The PDK used here is ASAP7 with modified .lib files: the timing, capacitance and power values were changed, while the .lef, .gds and wire RC files are unchanged. All results below are for the modified .lib, and differ from what the original PDK gives.

===== config.mk =====
export PLATFORM = asap7
export DESIGN_NAME = bus_slave_mem_flat
export DESIGN_NICKNAME = d
export VERILOG_FILES = /design/src/rtl/bus_slave_mem_if.sv /design/src/rtl/bus_slave_mem.sv /design/src/flat_wrapper.sv
export SDC_FILE = /design/constraint.sdc
export NUM_CORES = 1
export LEC_CHECK = 0
export BUFFER_PORTS_ARGS = -buffer_cell BUFx4_ASAP7_75t_R
export CORE_ASPECT_RATIO = 1.2
export CORE_MARGIN = 1.2
export CORE_UTILIZATION = 36
export CORNER = TC
export CTS_BUF_LIST = BUFx8_ASAP7_75t_R BUFx16f_ASAP7_75t_R
export DETAILED_ROUTE_END_ITERATION = 10
export GPL_TIMING_DRIVEN = 0
export PLACE_DENSITY = 0.59
export SLEW_MARGIN = 20
export SYNTH_ARGS = -nofsm -noshare
export SYNTH_HDL_FRONTEND = slang
export SYNTH_SLANG_ARGS = --single-unit
export TC_NLDM_LIB_FILES = /design/modified/asap7sc7p5t_AO_RVT_TT_nldm_211120.lib /design/modified/asap7sc7p5t_INVBUF_RVT_TT_nldm_220122.lib /design/modified/asap7sc7p5t_OA_RVT_TT_nldm_211120.lib /design/modified/asap7sc7p5t_SIMPLE_RVT_TT_nldm_211120.lib /design/modified/asap7sc7p5t_SEQ_RVT_TT_nldm_220123.lib

===== constraint.sdc =====
# times in ps, capacitances in fF
create_clock -name clk -period 450 [get_ports clk]
set_input_delay 22.5 -clock clk [delete_from_list [all_inputs] [get_ports clk]]
set_output_delay 22.5 -clock clk [all_outputs]
set_load 0.5 [all_outputs]

===== src/rtl/bus_slave_mem_if.sv =====
// simpleBUS slave-side byte channel: request from the master-select mux path and
// the responder's acknowledge/read-data return.
interface bus_slave_mem_if #(
  parameter int unsigned DATA_W = 8,
  parameter int unsigned ADDR_W = 8
) ();

  logic              s_sel;
  logic              s_wr;
  logic [ADDR_W-1:0] s_addr;
  logic [DATA_W-1:0] s_din;
  logic [DATA_W-1:0] s_dout;
  logic              s_ack;
  logic              s_busy;

  modport master (
    output s_sel,
    output s_wr,
    output s_addr,
    output s_din,
    input  s_dout,
    input  s_ack,
    input  s_busy
  );

  modport slave (
    input  s_sel,
    input  s_wr,
    input  s_addr,
    input  s_din,
    output s_dout,
    output s_ack,
    output s_busy
  );

endinterface


===== src/rtl/bus_slave_mem.sv =====
// simpleBUS byte-wide slave: decodes an address window, inserts programmable wait
// states, then writes/reads a small register file and returns a one-cycle ack.
module bus_slave_mem #(
  parameter int unsigned       DATA_W      = 8,
  parameter int unsigned       ADDR_W      = 8,
  parameter logic [ADDR_W-1:0] BASE_ADDR   = '0,
  parameter int unsigned       MEM_DEPTH   = 32,
  parameter int unsigned       WAIT_CYCLES = 1
) (
  input  logic           clk,
  input  logic           reset,
  bus_slave_mem_if.slave bus
);

  localparam int unsigned     IdxW   = (MEM_DEPTH > 1) ? $clog2(MEM_DEPTH) : 1;
  localparam logic [3:0]      WaitLd = 4'(WAIT_CYCLES);
  localparam bit              NoWait = (WAIT_CYCLES == 0);
  // Window bounds carry one extra bit so BASE_ADDR+MEM_DEPTH never wraps.
  localparam logic [ADDR_W:0] WinLo  = {1'b0, BASE_ADDR};
  localparam logic [ADDR_W:0] WinHi  = WinLo + MEM_DEPTH[ADDR_W:0];

  typedef enum logic [1:0] {
    StIdle,
    StWait,
    StAck
  } state_e;

  state_e            state_q;
  logic [3:0]        cnt_q;
  logic              wr_q;
  logic [IdxW-1:0]   idx_q;
  logic [DATA_W-1:0] din_q;
  logic              ack_q;
  logic              busy_q;
  logic [DATA_W-1:0] dout_q;
  logic [DATA_W-1:0] mem_q [MEM_DEPTH];

  logic [ADDR_W:0]   addr_ext;
  logic              hit;
  logic [IdxW-1:0]   req_idx;
  logic              op_wr;
  logic [IdxW-1:0]   op_idx;
  logic [DATA_W-1:0] op_din;
  logic              enter_ack;

  assign addr_ext = {1'b0, bus.s_addr};
  assign hit      = bus.s_sel && (addr_ext >= WinLo) && (addr_ext < WinHi);
  assign req_idx  = IdxW'(bus.s_addr - BASE_ADDR);

  // With no wait states the op commits on the accepting edge, straight from the bus.
  always_comb begin
    op_wr  = wr_q;
    op_idx = idx_q;
    op_din = din_q;
    if (state_q == StIdle) begin
      op_wr  = bus.s_wr;
      op_idx = req_idx;
      op_din = bus.s_din;
    end
  end

  assign enter_ack = ((state_q == StIdle) && hit && NoWait) ||
                     ((state_q == StWait) && (cnt_q == 4'd1));

  always_ff @(posedge clk) begin
    if (reset) begin
      state_q <= StIdle;
      cnt_q   <= '0;
      wr_q    <= 1'b0;
      idx_q   <= '0;
      din_q   <= '0;
      ack_q   <= 1'b0;
      busy_q  <= 1'b0;
      dout_q  <= '0;
      for (int i = 0; i < int'(MEM_DEPTH); i++) begin
        mem_q[i] <= '0;
      end
    end else begin
      ack_q <= 1'b0;
      if (enter_ack) begin
        ack_q <= 1'b1;
        if (op_wr) begin
          mem_q[op_idx] <= op_din;
        end else begin
          dout_q <= mem_q[op_idx];
        end
      end

      case (state_q)
        StIdle: begin
          if (hit) begin
            wr_q    <= bus.s_wr;
            idx_q   <= req_idx;
            din_q   <= bus.s_din;
            cnt_q   <= WaitLd;
            busy_q  <= 1'b1;
            state_q <= NoWait ? StAck : StWait;
          end
        end
        StWait: begin
          cnt_q <= cnt_q - 4'd1;
          if (cnt_q == 4'd1) begin
            state_q <= StAck;
          end
        end
        StAck: begin
          busy_q  <= 1'b0;
          state_q <= StIdle;
        end
        default: begin
          busy_q  <= 1'b0;
          state_q <= StIdle;
        end
      endcase
    end
  end

  assign bus.s_ack  = ack_q;
  assign bus.s_busy = busy_q;
  assign bus.s_dout = dout_q;

endmodule

===== src/flat_wrapper.sv =====
// flat-port wrapper written by rule: the top's interface ports become plain ports
module bus_slave_mem_flat 
#(
  parameter int unsigned       DATA_W      = 8,
  parameter int unsigned       ADDR_W      = 8,
  parameter logic [ADDR_W-1:0] BASE_ADDR   = '0,
  parameter int unsigned       MEM_DEPTH   = 32,
  parameter int unsigned       WAIT_CYCLES = 1
)
  (clk, reset, bus_s_sel, bus_s_wr, bus_s_addr, bus_s_din, bus_s_dout, bus_s_ack, bus_s_busy);
  bus_slave_mem_if #(.DATA_W(DATA_W), .ADDR_W(ADDR_W)) bus_i ();
  input  logic clk;
  input  logic reset;
  input wire logic [$bits(bus_i.s_sel)-1:0] bus_s_sel;
  input wire logic [$bits(bus_i.s_wr)-1:0] bus_s_wr;
  input wire logic [$bits(bus_i.s_addr)-1:0] bus_s_addr;
  input wire logic [$bits(bus_i.s_din)-1:0] bus_s_din;
  output wire logic [$bits(bus_i.s_dout)-1:0] bus_s_dout;
  output wire logic [$bits(bus_i.s_ack)-1:0] bus_s_ack;
  output wire logic [$bits(bus_i.s_busy)-1:0] bus_s_busy;
  assign bus_i.s_sel = bus_s_sel;
  assign bus_i.s_wr = bus_s_wr;
  assign bus_i.s_addr = bus_s_addr;
  assign bus_i.s_din = bus_s_din;
  assign bus_s_dout = bus_i.s_dout;
  assign bus_s_ack = bus_i.s_ack;
  assign bus_s_busy = bus_i.s_busy;
  bus_slave_mem #(.DATA_W(DATA_W), .ADDR_W(ADDR_W), .BASE_ADDR(BASE_ADDR), .MEM_DEPTH(MEM_DEPTH), .WAIT_CYCLES(WAIT_CYCLES)) u_core (.clk(clk), .reset(reset), .bus(bus_i));
endmodule

===== asap7_excerpts/config.mk =====
# Excerpt of asap7/config.mk
# A value set with ?= is a default, which the design's own settings replace.
export DONT_USE_CELLS          = *x1p*_ASAP7* *xp*_ASAP7*
export DONT_USE_CELLS          += SDF* ICG*
export MIN_ROUTING_LAYER       ?= M2
export MIN_CLK_ROUTING_LAYER   ?= M4
export MAX_ROUTING_LAYER       ?= M7

===== asap7_excerpts/tech.lef =====
# Excerpt of asap7/lef/asap7_tech_1x_201209.lef
LAYER M2
  TYPE ROUTING ;
  DIRECTION HORIZONTAL ;
  WIDTH 0.018 ;
  PITCH 0.045 0.036 ;
END M2
LAYER M3
  TYPE ROUTING ;
  DIRECTION VERTICAL ;
  PITCH 0.036 ;
  WIDTH 0.018 ;
END M3
LAYER M4
  TYPE ROUTING ;
  DIRECTION HORIZONTAL ;
  PITCH 0.048 ;
  WIDTH 0.024 ;
END M4
LAYER M5
  TYPE ROUTING ;
  DIRECTION VERTICAL ;
  PITCH 0.048 ;
  WIDTH 0.024 ;
END M5
LAYER M6
  TYPE ROUTING ;
  DIRECTION HORIZONTAL ;
  PITCH 0.064 ;
  WIDTH 0.032 ;
END M6
LAYER M7
  TYPE ROUTING ;
  DIRECTION VERTICAL ;
  PITCH 0.064 ;
  WIDTH 0.032 ;
  TYPE ROUTING ;
  DIRECTION VERTICAL ;
END M7
# Excerpt of asap7/lef/asap7sc7p5t_28_R_1x_220121a.lef
SITE asap7sc7p5t
  CLASS CORE ;
  SIZE 0.054 BY 0.270 ;
END asap7sc7p5t

===== asap7_excerpts/setRC.tcl =====
# Excerpt of asap7/setRC.tcl
# Resistance in kohm and capacitance in fF, per um of wire. Final timing uses extracted values instead.
set_layer_rc -layer M2 -resistance 4.62311E-02 -capacitance 1.84542E-01
set_layer_rc -layer M3 -resistance 3.63251E-02 -capacitance 1.53955E-01
set_layer_rc -layer M4 -resistance 2.03083E-02 -capacitance 1.89434E-01
set_layer_rc -layer M5 -resistance 1.93005E-02 -capacitance 1.71593E-01
set_layer_rc -layer M6 -resistance 1.18619E-02 -capacitance 1.76146E-01
set_layer_rc -layer M7 -resistance 1.25311E-02 -capacitance 1.47030E-01
set_wire_rc -signal -resistance 3.23151E-02 -capacitance 1.73323E-01
set_wire_rc -clock -resistance 5.13971E-02 -capacitance 1.44549E-01

===== asap7_excerpts/modified/cells.lib =====
/* modified .lib: these are not the original PDK's values */
/* An excerpt, not the whole library; the values are the modified ones that the flow read. Cells:
   for some kinds of gate, the type with the most total area after synthesis. It also covers part of
   the worst setup path after synthesis. Delay tables are given for some arcs of that path, cut to
   the rows and columns near its slews and loads. Where several tables fit an arc's edges, the
   slowest sets its delay; tables that set no delay on this path are left out. The other tables are
   samples, cut to their first index points. Units and nominal conditions, the same in each file,
   are given once. Other cells, attributes and tables are omitted. */
/* /design/modified/asap7sc7p5t_AO_RVT_TT_nldm_211120.lib (modified) */
library (asap7sc7p5t_AO_RVT_TT_nldm_211120) {
  delay_model : table_lookup;
  capacitive_load_unit (1,ff);
  leakage_power_unit : "1pW";
  time_unit : "1ps";
  voltage_unit : "1V";
  nom_voltage : 0.7;
  lu_table_template (delay_template_7x7_x1) {
    variable_1 : input_net_transition;
    variable_2 : total_output_net_capacitance;
  }
  cell (AO21x1_ASAP7_75t_R) {
    area : 0.08748;
    leakage_power () {
      value : 95.8531;
    }
    pin (Y) {
      direction : output;
      function : "(A1 * A2) + (B)";
      timing () {
        related_pin : "A1";
        timing_sense : positive_unate;
        timing_type : combinational;
        cell_rise (delay_template_7x7_x1) {
          index_1 ("5, 10");
          index_2 ("0.72, 1.44");
          values ( \
            "11.1068, 13.2868", \
            "11.8448, 14.0237" \
          );
        }
      }
    }
    pin (A1) {
      direction : input;
      capacitance : 0.683911;
    }
    pin (A2) {
      direction : input;
      capacitance : 0.701125;
    }
    pin (B) {
      direction : input;
      capacitance : 0.702007;
    }
  }
}
/* /design/modified/asap7sc7p5t_INVBUF_RVT_TT_nldm_220122.lib (modified) */
library (asap7sc7p5t_INVBUF_RVT_TT_nldm_211120) {
  lu_table_template (delay_template_7x7_x1) {
    variable_1 : input_net_transition;
    variable_2 : total_output_net_capacitance;
  }
  cell (BUFx2_ASAP7_75t_R) {
    area : 0.0729;
    leakage_power () {
      value : 94.1339;
    }
    pin (Y) {
      direction : output;
      function : "A";
    }
    pin (A) {
      direction : input;
      capacitance : 0.742648;
    }
  }
  cell (BUFx6f_ASAP7_75t_R) {
    area : 0.1458;
    pin (Y) {
      direction : output;
      function : "A";
      timing () {
        related_pin : "A";
        timing_sense : positive_unate;
        timing_type : combinational;
        cell_fall (delay_template_7x7_x1) {
          index_1 ("20, 40, 80");
          index_2 ("5.76, 11.52, 23.04");
          values ( \
            "27.2355, 31.6062, 39.3846", \
            "34.3387, 38.8612, 46.7033", \
            "44.2114, 48.9227, 56.9679" \
          );
        }
      }
    }
    pin (A) {
      direction : input;
      capacitance : 1.67199;
    }
  }
  cell (INVx1_ASAP7_75t_R) {
    area : 0.04374;
    leakage_power () {
      value : 28.6489;
    }
    pin (Y) {
      direction : output;
      function : "!A";
      timing () {
        related_pin : "A";
        timing_sense : negative_unate;
        timing_type : combinational;
        cell_rise (delay_template_7x7_x1) {
          index_1 ("5, 10, 20");
          index_2 ("0.72, 1.44, 2.88");
          values ( \
            "5.38758, 7.67618, 12.1489", \
            "6.7855, 9.0604, 13.5041", \
            "9.0427, 11.9095, 16.5084" \
          );
        }
      }
    }
    pin (A) {
      direction : input;
      capacitance : 0.725316;
    }
  }
}
/* /design/modified/asap7sc7p5t_OA_RVT_TT_nldm_211120.lib (modified) */
library (asap7sc7p5t_OA_RVT_TT_nldm_211120) {
  lu_table_template (delay_template_7x7_x1) {
    variable_1 : input_net_transition;
    variable_2 : total_output_net_capacitance;
  }
  power_lut_template (power_template_7x7_x1) {
    variable_1 : input_transition_time;
    variable_2 : total_output_net_capacitance;
  }
  cell (OAI21x1_ASAP7_75t_R) {
    area : 0.11664;
    leakage_power () {
      value : 102.262;
    }
    pin (Y) {
      direction : output;
      function : "(!A1 * !A2) + (!B)";
      timing () {
        related_pin : "B";
        timing_sense : negative_unate;
        timing_type : combinational;
        when : "(!A1 * A2)";
        cell_rise (delay_template_7x7_x1) {
          index_1 ("5, 10, 20");
          index_2 ("0.72, 1.44");
          values ( \
            "6.70741, 8.41507", \
            "8.66688, 10.5169", \
            "11.4689, 13.9952" \
          );
        }
      }
      internal_power () {
        related_pin : "B";
        when : "(!A1 * A2)";
        rise_power (power_template_7x7_x1) {
          index_1 ("5, 10, 20");
          index_2 ("0.72, 1.44, 2.88");
          values ( \
            "0.404619, 0.408965, 0.415948", \
            "0.392833, 0.400704, 0.403565", \
            "0.387712, 0.390012, 0.399086" \
          );
        }
      }
    }
    pin (A1) {
      direction : input;
      capacitance : 1.16802;
    }
    pin (A2) {
      direction : input;
      capacitance : 1.00012;
    }
    pin (B) {
      direction : input;
      capacitance : 1.31322;
    }
  }
}
/* /design/modified/asap7sc7p5t_SIMPLE_RVT_TT_nldm_211120.lib (modified) */
library (asap7sc7p5t_SIMPLE_RVT_TT_nldm_211120) {
  lu_table_template (delay_template_7x7_x1) {
    variable_1 : input_net_transition;
    variable_2 : total_output_net_capacitance;
  }
  power_lut_template (power_template_7x7_x1) {
    variable_1 : input_transition_time;
    variable_2 : total_output_net_capacitance;
  }
  cell (AND2x2_ASAP7_75t_R) {
    area : 0.08748;
    leakage_power () {
      value : 61.4123;
    }
    pin (Y) {
      direction : output;
      function : "(A * B)";
    }
    pin (A) {
      direction : input;
      capacitance : 0.521992;
    }
    pin (B) {
      direction : input;
      capacitance : 0.568428;
    }
  }
  cell (AND3x1_ASAP7_75t_R) {
    area : 0.08748;
    pin (Y) {
      direction : output;
      function : "(A * B * C)";
      timing () {
        related_pin : "C";
        timing_sense : positive_unate;
        timing_type : combinational;
        cell_rise (delay_template_7x7_x1) {
          index_1 ("20, 40");
          index_2 ("0.72, 1.44, 2.88, 5.76");
          values ( \
            "29.9412, 34.2335, 41.6459, 55.2251", \
            "33.2784, 37.6761, 45.1997, 58.8446" \
          );
        }
      }
    }
    pin (A) {
      direction : input;
      capacitance : 0.636935;
    }
    pin (B) {
      direction : input;
      capacitance : 0.597256;
    }
    pin (C) {
      direction : input;
      capacitance : 0.596473;
    }
  }
  cell (NAND2x1_ASAP7_75t_R) {
    area : 0.08748;
    leakage_power () {
      value : 48.3548;
    }
    pin (Y) {
      direction : output;
      function : "(!A) + (!B)";
    }
    pin (A) {
      direction : input;
      capacitance : 0.990183;
    }
    pin (B) {
      direction : input;
      capacitance : 0.990331;
    }
  }
  cell (NAND2x2_ASAP7_75t_R) {
    area : 0.1458;
    pin (Y) {
      direction : output;
      function : "(!A) + (!B)";
      timing () {
        related_pin : "B";
        timing_sense : negative_unate;
        timing_type : combinational;
        cell_fall (delay_template_7x7_x1) {
          index_1 ("10, 20, 40");
          index_2 ("5.76, 11.52");
          values ( \
            "14.0948, 22.042", \
            "17.166, 25.0374", \
            "22.4045, 31.6106" \
          );
        }
      }
    }
    pin (A) {
      direction : input;
      capacitance : 1.92205;
    }
    pin (B) {
      direction : input;
      capacitance : 2.03952;
    }
  }
  cell (NOR2x1_ASAP7_75t_R) {
    area : 0.08748;
    leakage_power () {
      value : 51.6996;
    }
    pin (Y) {
      direction : output;
      function : "(!A * !B)";
      timing () {
        related_pin : "A";
        timing_sense : negative_unate;
        timing_type : combinational;
        cell_rise (delay_template_7x7_x1) {
          index_1 ("5, 10, 20");
          index_2 ("0.72, 1.44");
          values ( \
            "6.36236, 8.28569", \
            "7.39311, 9.33163", \
            "9.02966, 11.1867" \
          );
        }
      }
    }
    pin (A) {
      direction : input;
      capacitance : 1.0314;
    }
    pin (B) {
      direction : input;
      capacitance : 1.0477;
    }
  }
  cell (OR3x1_ASAP7_75t_R) {
    area : 0.08748;
    leakage_power () {
      value : 55.3204;
    }
    pin (Y) {
      direction : output;
      function : "(A) + (B) + (C)";
      timing () {
        related_pin : "A";
        timing_sense : positive_unate;
        timing_type : combinational;
        cell_rise (delay_template_7x7_x1) {
          index_1 ("5, 10, 20");
          index_2 ("0.72, 1.44, 2.88");
          values ( \
            "9.18024, 11.2918, 15.3047", \
            "10.3365, 12.4441, 16.4633", \
            "12.3202, 14.4329, 18.4565" \
          );
        }
      }
      internal_power () {
        related_pin : "C";
        rise_power (power_template_7x7_x1) {
          index_1 ("5, 10");
          index_2 ("0.72, 1.44, 2.88");
          values ( \
            "0.0782447, 0.0815184, 0.0843429", \
            "0.0753598, 0.0785727, 0.0819096" \
          );
        }
      }
    }
    pin (A) {
      direction : input;
      capacitance : 0.644745;
    }
    pin (B) {
      direction : input;
      capacitance : 0.602838;
    }
    pin (C) {
      direction : input;
      capacitance : 0.603149;
    }
  }
  cell (XNOR2x2_ASAP7_75t_R) {
    area : 0.16038;
    leakage_power () {
      value : 146.653;
    }
    pin (Y) {
      direction : output;
      function : "(A * B) + (!A * !B)";
      timing () {
        related_pin : "A";
        timing_sense : positive_unate;
        timing_type : combinational;
        when : "B";
        cell_rise (delay_template_7x7_x1) {
          index_1 ("5, 10");
          index_2 ("1.44, 2.88");
          values ( \
            "23.4613, 27.4207", \
            "24.6983, 28.6572" \
          );
        }
      }
    }
    pin (A) {
      direction : input;
      capacitance : 1.22555;
    }
    pin (B) {
      direction : input;
      capacitance : 1.18484;
    }
  }
}
/* /design/modified/asap7sc7p5t_SEQ_RVT_TT_nldm_220123.lib (modified) */
library (asap7sc7p5t_SEQ_RVT_TT_nldm_220123) {
  lu_table_template (delay_template_7x7) {
    variable_1 : input_net_transition;
    variable_2 : total_output_net_capacitance;
  }
  power_lut_template (passive_power_template_7x1) {
    variable_1 : input_transition_time;
  }
  cell (DFFHQNx1_ASAP7_75t_R) {
    area : 0.2916;
    leakage_power () {
      value : 94.1922;
    }
    pin (QN) {
      direction : output;
      function : "IQN";
      timing () {
        related_pin : "CLK";
        timing_sense : non_unate;
        timing_type : rising_edge;
        cell_fall (delay_template_7x7) {
          index_1 ("5, 10");
          index_2 ("5.76, 11.52, 23.04");
          values ( \
            "57.8107, 74.5223, 105.426", \
            "59.2189, 75.9264, 106.844" \
          );
        }
      }
    }
    pin (CLK) {
      direction : input;
      capacitance : 0.583925;
      internal_power () {
        when : "(!D * !QN)";
        fall_power (passive_power_template_7x1) {
          index_1 ("5, 10, 20");
          values ( \
            "0.372994, 0.370763, 0.366929" \
          );
        }
      }
    }
    pin (D) {
      direction : input;
      capacitance : 0.687351;
    }
    ff (IQN,IQNN) {
      clocked_on : "CLK";
      next_state : "!D";
    }
  }
}

# results with the modified .lib
### Use of the excerpt's cells after synthesis

Instances and area:

| cell type | count | area (µm²) |
|---|---|---|
| DFFHQNx1 | 286 | 83.398 |
| OAI21x1 | 248 | 28.927 |
| OR3x1 | 222 | 19.421 |
| NAND2x1 | 45 | 3.937 |
| BUFx2 | 51 | 3.718 |
| INVx1 | 71 | 3.106 |
| NOR2x1 | 33 | 2.887 |
| AO21x1 | 32 | 2.799 |
| AND2x2 | 28 | 2.449 |
| BUFx6f | 12 | 1.750 |
| NAND2x2 | 9 | 1.312 |
| AND3x1 | 8 | 0.700 |
| XNOR2x2 | 1 | 0.160 |
| types not in the excerpt (22) | 372 | 45.562 |
| total | 1418 | 200.125 |

### Worst setup path after synthesis, arc by arc

Ideal clock, no wire load.

| launch | value |
|---|---|
| path kind | reg2reg |
| clock arrival at the launching flip-flop | 0.0 ps |

Arcs:

| cell type | arc | edge in and out | input slew (ps) | load (fF) | cell delay (ps) |
|---|---|---|---|---|---|
| DFFHQNx1 | CLK -> QN | rise -> fall | 0.0 | 6.99 | 60.0 |
| NAND2x2 | A -> Y | fall -> rise | 49.2 | 7.00 | 36.0 |
| BUFx12f | A -> Y | rise -> rise | 43.1 | 11.14 | 32.5 |
| OA21x2 | A2 -> Y | rise -> rise | 17.0 | 3.35 | 32.9 |
| AND3x1 | C -> Y | rise -> rise | 23.3 | 1.67 | 36.0 |
| BUFx6f | A -> Y | rise -> rise | 24.8 | 7.18 | 28.3 |
| NAND2x2 | B -> Y | rise -> fall | 17.6 | 9.55 | 21.6 |
| BUFx6f | A -> Y | fall -> fall | 35.2 | 7.51 | 34.0 |
| OAI21x1 | B -> Y | fall -> rise | 16.2 | 0.60 | 10.0 |
| OA21x2 | B -> Y | rise -> rise | 22.0 | 0.69 | 27.0 |

| end of the path | value |
|---|---|
| arrival | 318.4 ps |
| data required time | 433.7 ps |
| path slack | 115.3 ps |

# results with the modified .lib
==> metrics.txt <==
CTS tree done; HP Class primary input to flop; insertion delay to the later sink of the worst-skew pair 110 ps; core area 550 sq um; DIE WIDTH 23.9 um; Total GRT Usage 10.1%; CP startpoint kind flop; Tmin final 399 ps; largest family of logic cells by synthesized area compound AO/OA/AOI/OAI gates; status finished, final reports clean; XOR/XNOR Fraction of Synth Area 0.0801%; crit path kind flop to flop; grt ovf 0; Async S/R FF share, synth 0%; Vias/cell 8.58; Routability Congestion ~0.62; fillers roughly 2600; syn_area_per_cell 0.141 sq um; Synth top area share 41.7%; Cells after Synth 1418; Die Span Y 28.2 um; distinct cell type count after synthesis 35; share of cells above drive strength 1 27.7%; prevailing post-synth register cell DFFHQNx1; setup TNS 0 ps; area of the multi-input gates 103 sq um; CTS Buffer Depth 3; Leakage 0.128 uW; CTS Hold Bufs 35; Syn Nets between 1000 and 1500; H-Tree Level Count 1; Post-Route Skew 11.5 ps; Clock Root Buffer BUFx8; ant diodes 0; vias about 15000; area of the die about 680 sq um; routed length per instance 3.40 um; Compound-Gate Fraction of Synth Area around 32%; Crit. End Element flop; vias in the first global route 12757; Power Dens Cells ~5200 nW/um^2; synth top area cells DFFHQNx1, OAI21x1, OR3x1; drt pass-1 iters 4; Period Utilization, post-route just under 90%; first-pass GRT wire length ~8200 um; final slew viol count 0; Max Cap Viol 0; Routed WL 5770 um; Setup violations, final 0; area leader, netlist DFFHQNx1; port bufs 28; Initial Util between 30 and 40%; unrepaired setup endpoints after global routing no; post-CTS setup buffers 0; Worst Path Required between 500 and 600 ps; synth-to-layout area growth 8.04%; worst vdd ir around 0.0036 V; largest net degree at the start of global routing 27; Clock Pin Slew Worst Setup and Hold Paths roughly 24 ps; CP Max Fanout 10; Seq/Total Area, Yosys 41.7%; Syn. warnings 1; Initial DRC Count about 290; DP Wirelength 4210 um; clk sinks 286; row count 95; worst rel slew slack between 60 and 70%; post_cts resized 0; Sequential Area 83.4 sq um; Netlist Area Pre-Place approximately 200 sq um; Final Hold Fails 0; Fmax 2500 MHz; drt drc 0; Routed Antenna Nets 0; Inserted Clock Buffers 15; Adder-Cell Fraction of Synth Area 0%; Final Util 39.3%; Simple-Gate Fraction of Synth Area 19.0%; layout net count between 1500 and 2000; Seq cells post-synth 286; Worst Max-Slew Pin Slew 114 ps; WP data arrival 491 ps; io pins 30
[state kept, by name, summed over array words and instances (netlist names)]
name	count
u_core.idx_q	5
u_core.wr_q	1
u_core.mem_q	256
u_core.cnt_q	4
u_core.bus.s_busy	1
u_core.state_q	2
u_core.bus.s_dout	8
u_core.din_q	8
u_core.bus.s_ack	1
[critical path: stages, from the launching register on]
cell	delay (ps)
DFFHQNx1	69
NAND2x2	40
AND3x2	62
NOR2x2	21
BUFx12f	30
BUFx4f	35
OA22x2	34
AO21x1	20
NAND2x1	22
OA31x2	37
[placed cells by master, fill, tap and decap left out, types with 19 or more instances in the layout]
cell      Yosys  layout
AO21x1       32      32
AND2x2       28      28
OA21x2      121     121
OR3x1       222     222
DFFHQNx1    286     286
BUFx2        51      86
INVx1        71      75
OA22x2       22      22
OAI22x1      74      74
BUFx4         0      28
NOR2x1       33      33
AOI21x1      19      19
NAND2x1      45      45
BUFx3        30      30
OAI21x1     248     248
[report_power, final]
group / total (uW) / leakage (uW) / switching [uW] / internal (uW)
clock: 495 / 0.00526 / 307 / 188
sequential: 490 / 0.0256 / 2.53 / 488
combinational: 143 / 0.0967 / 108 / 35.4
total: 1130 / 0.128 / 417 / 711
[area by class of cell]
cell class | count | share of cell area, %
Timing Repair Buffer | 63 | 2.50
Multi-Input combinational cell | 950 | 47.7
Buffer | 110 | 4.86
Inverter | 72 | 1.46
Clock buffer | 17 | 2.18
Sequential cell | 286 | 38.6
Tap cell | 190 | 2.56
Clock inverter | 7 | 0.189
[logic make-up (layout without fill, tap and decap cells)]
kind of cell / Yosys count / in the layout
AOI/OAI and AO/OA: 547 / 547
DFF: 286 / 286
xor gates and xnor gates: 1 / 1
buffers and inverters: 182 / 269
and+or+nand+nor: 402 / 402
[final timing paths]
kind / startpoint / to / slack [ps] / depth (start not counted)
max: u_core.state_q[1]$_SDFFE_PP0P_ / u_core.bus.s_dout[2]$_SDFFE_PP0P_ / 51 / 9
min: bus_s_din[7] / u_core.mem_q[29][7]$_SDFFCE_PN0P_ / 7 / 6
max reg2reg: u_core.state_q[1]$_SDFFE_PP0P_ / u_core.bus.s_dout[2]$_SDFFE_PP0P_ / 51 / 9
min reg2reg: u_core.mem_q[21][7]$_SDFFCE_PN0P_ / u_core.mem_q[21][7]$_SDFFCE_PN0P_ / 50 / 2
[Yosys cell counts, types with 8 or more instances]
library cell	n
BUFx3	30
NOR2x1	33
OAI22x1	74
INVx1	71
OR4x1	18
AO22x1	8
AO21x1	32
BUFx4f	14
AOI21x1	19
OA21x2	121
OAI21x1	248
NAND2x1	45
AND3x1	8
AND2x2	28
OR5x1	10
OA211x2	14
DFFHQNx1	286
NOR3x1	8
NAND2x2	9
OR3x1	222
OA31x2	8
BUFx6f	12
OA22x2	22
BUFx2	51
[through the flow]
step | power (uW) | cells | worst slack, ps | hold WS (ps) | instance area, sq um
after global placement | 648 | 1636 | 66.9 | 49.9 | 209
final | 1130 | 1695 | 50.6 | 7.30 | 216
after detailed placement | 649 | 1636 | 65.6 | 50.2 | 209
after floorplan | 613 | 1418 | 115 | 42.4 | 200
after global routing | 1150 | 1695 | 47.2 | 3.40 | 216
after CTS | 1130 | 1695 | 60.7 | 1.77 | 216
[layer usage]
metal  wire (um)  global-route usage, %  vias to the layer above
M1             -                      -                     5234
M6             0                      0                        0
M4           490                   1.60                       65
M3          3020                   22.0                      834
M5           104                   1.50                        0
M7             0                      0                        -
M2          2150                   23.3                     8407
No activity file was read; power rests on OpenSTA's default activity.
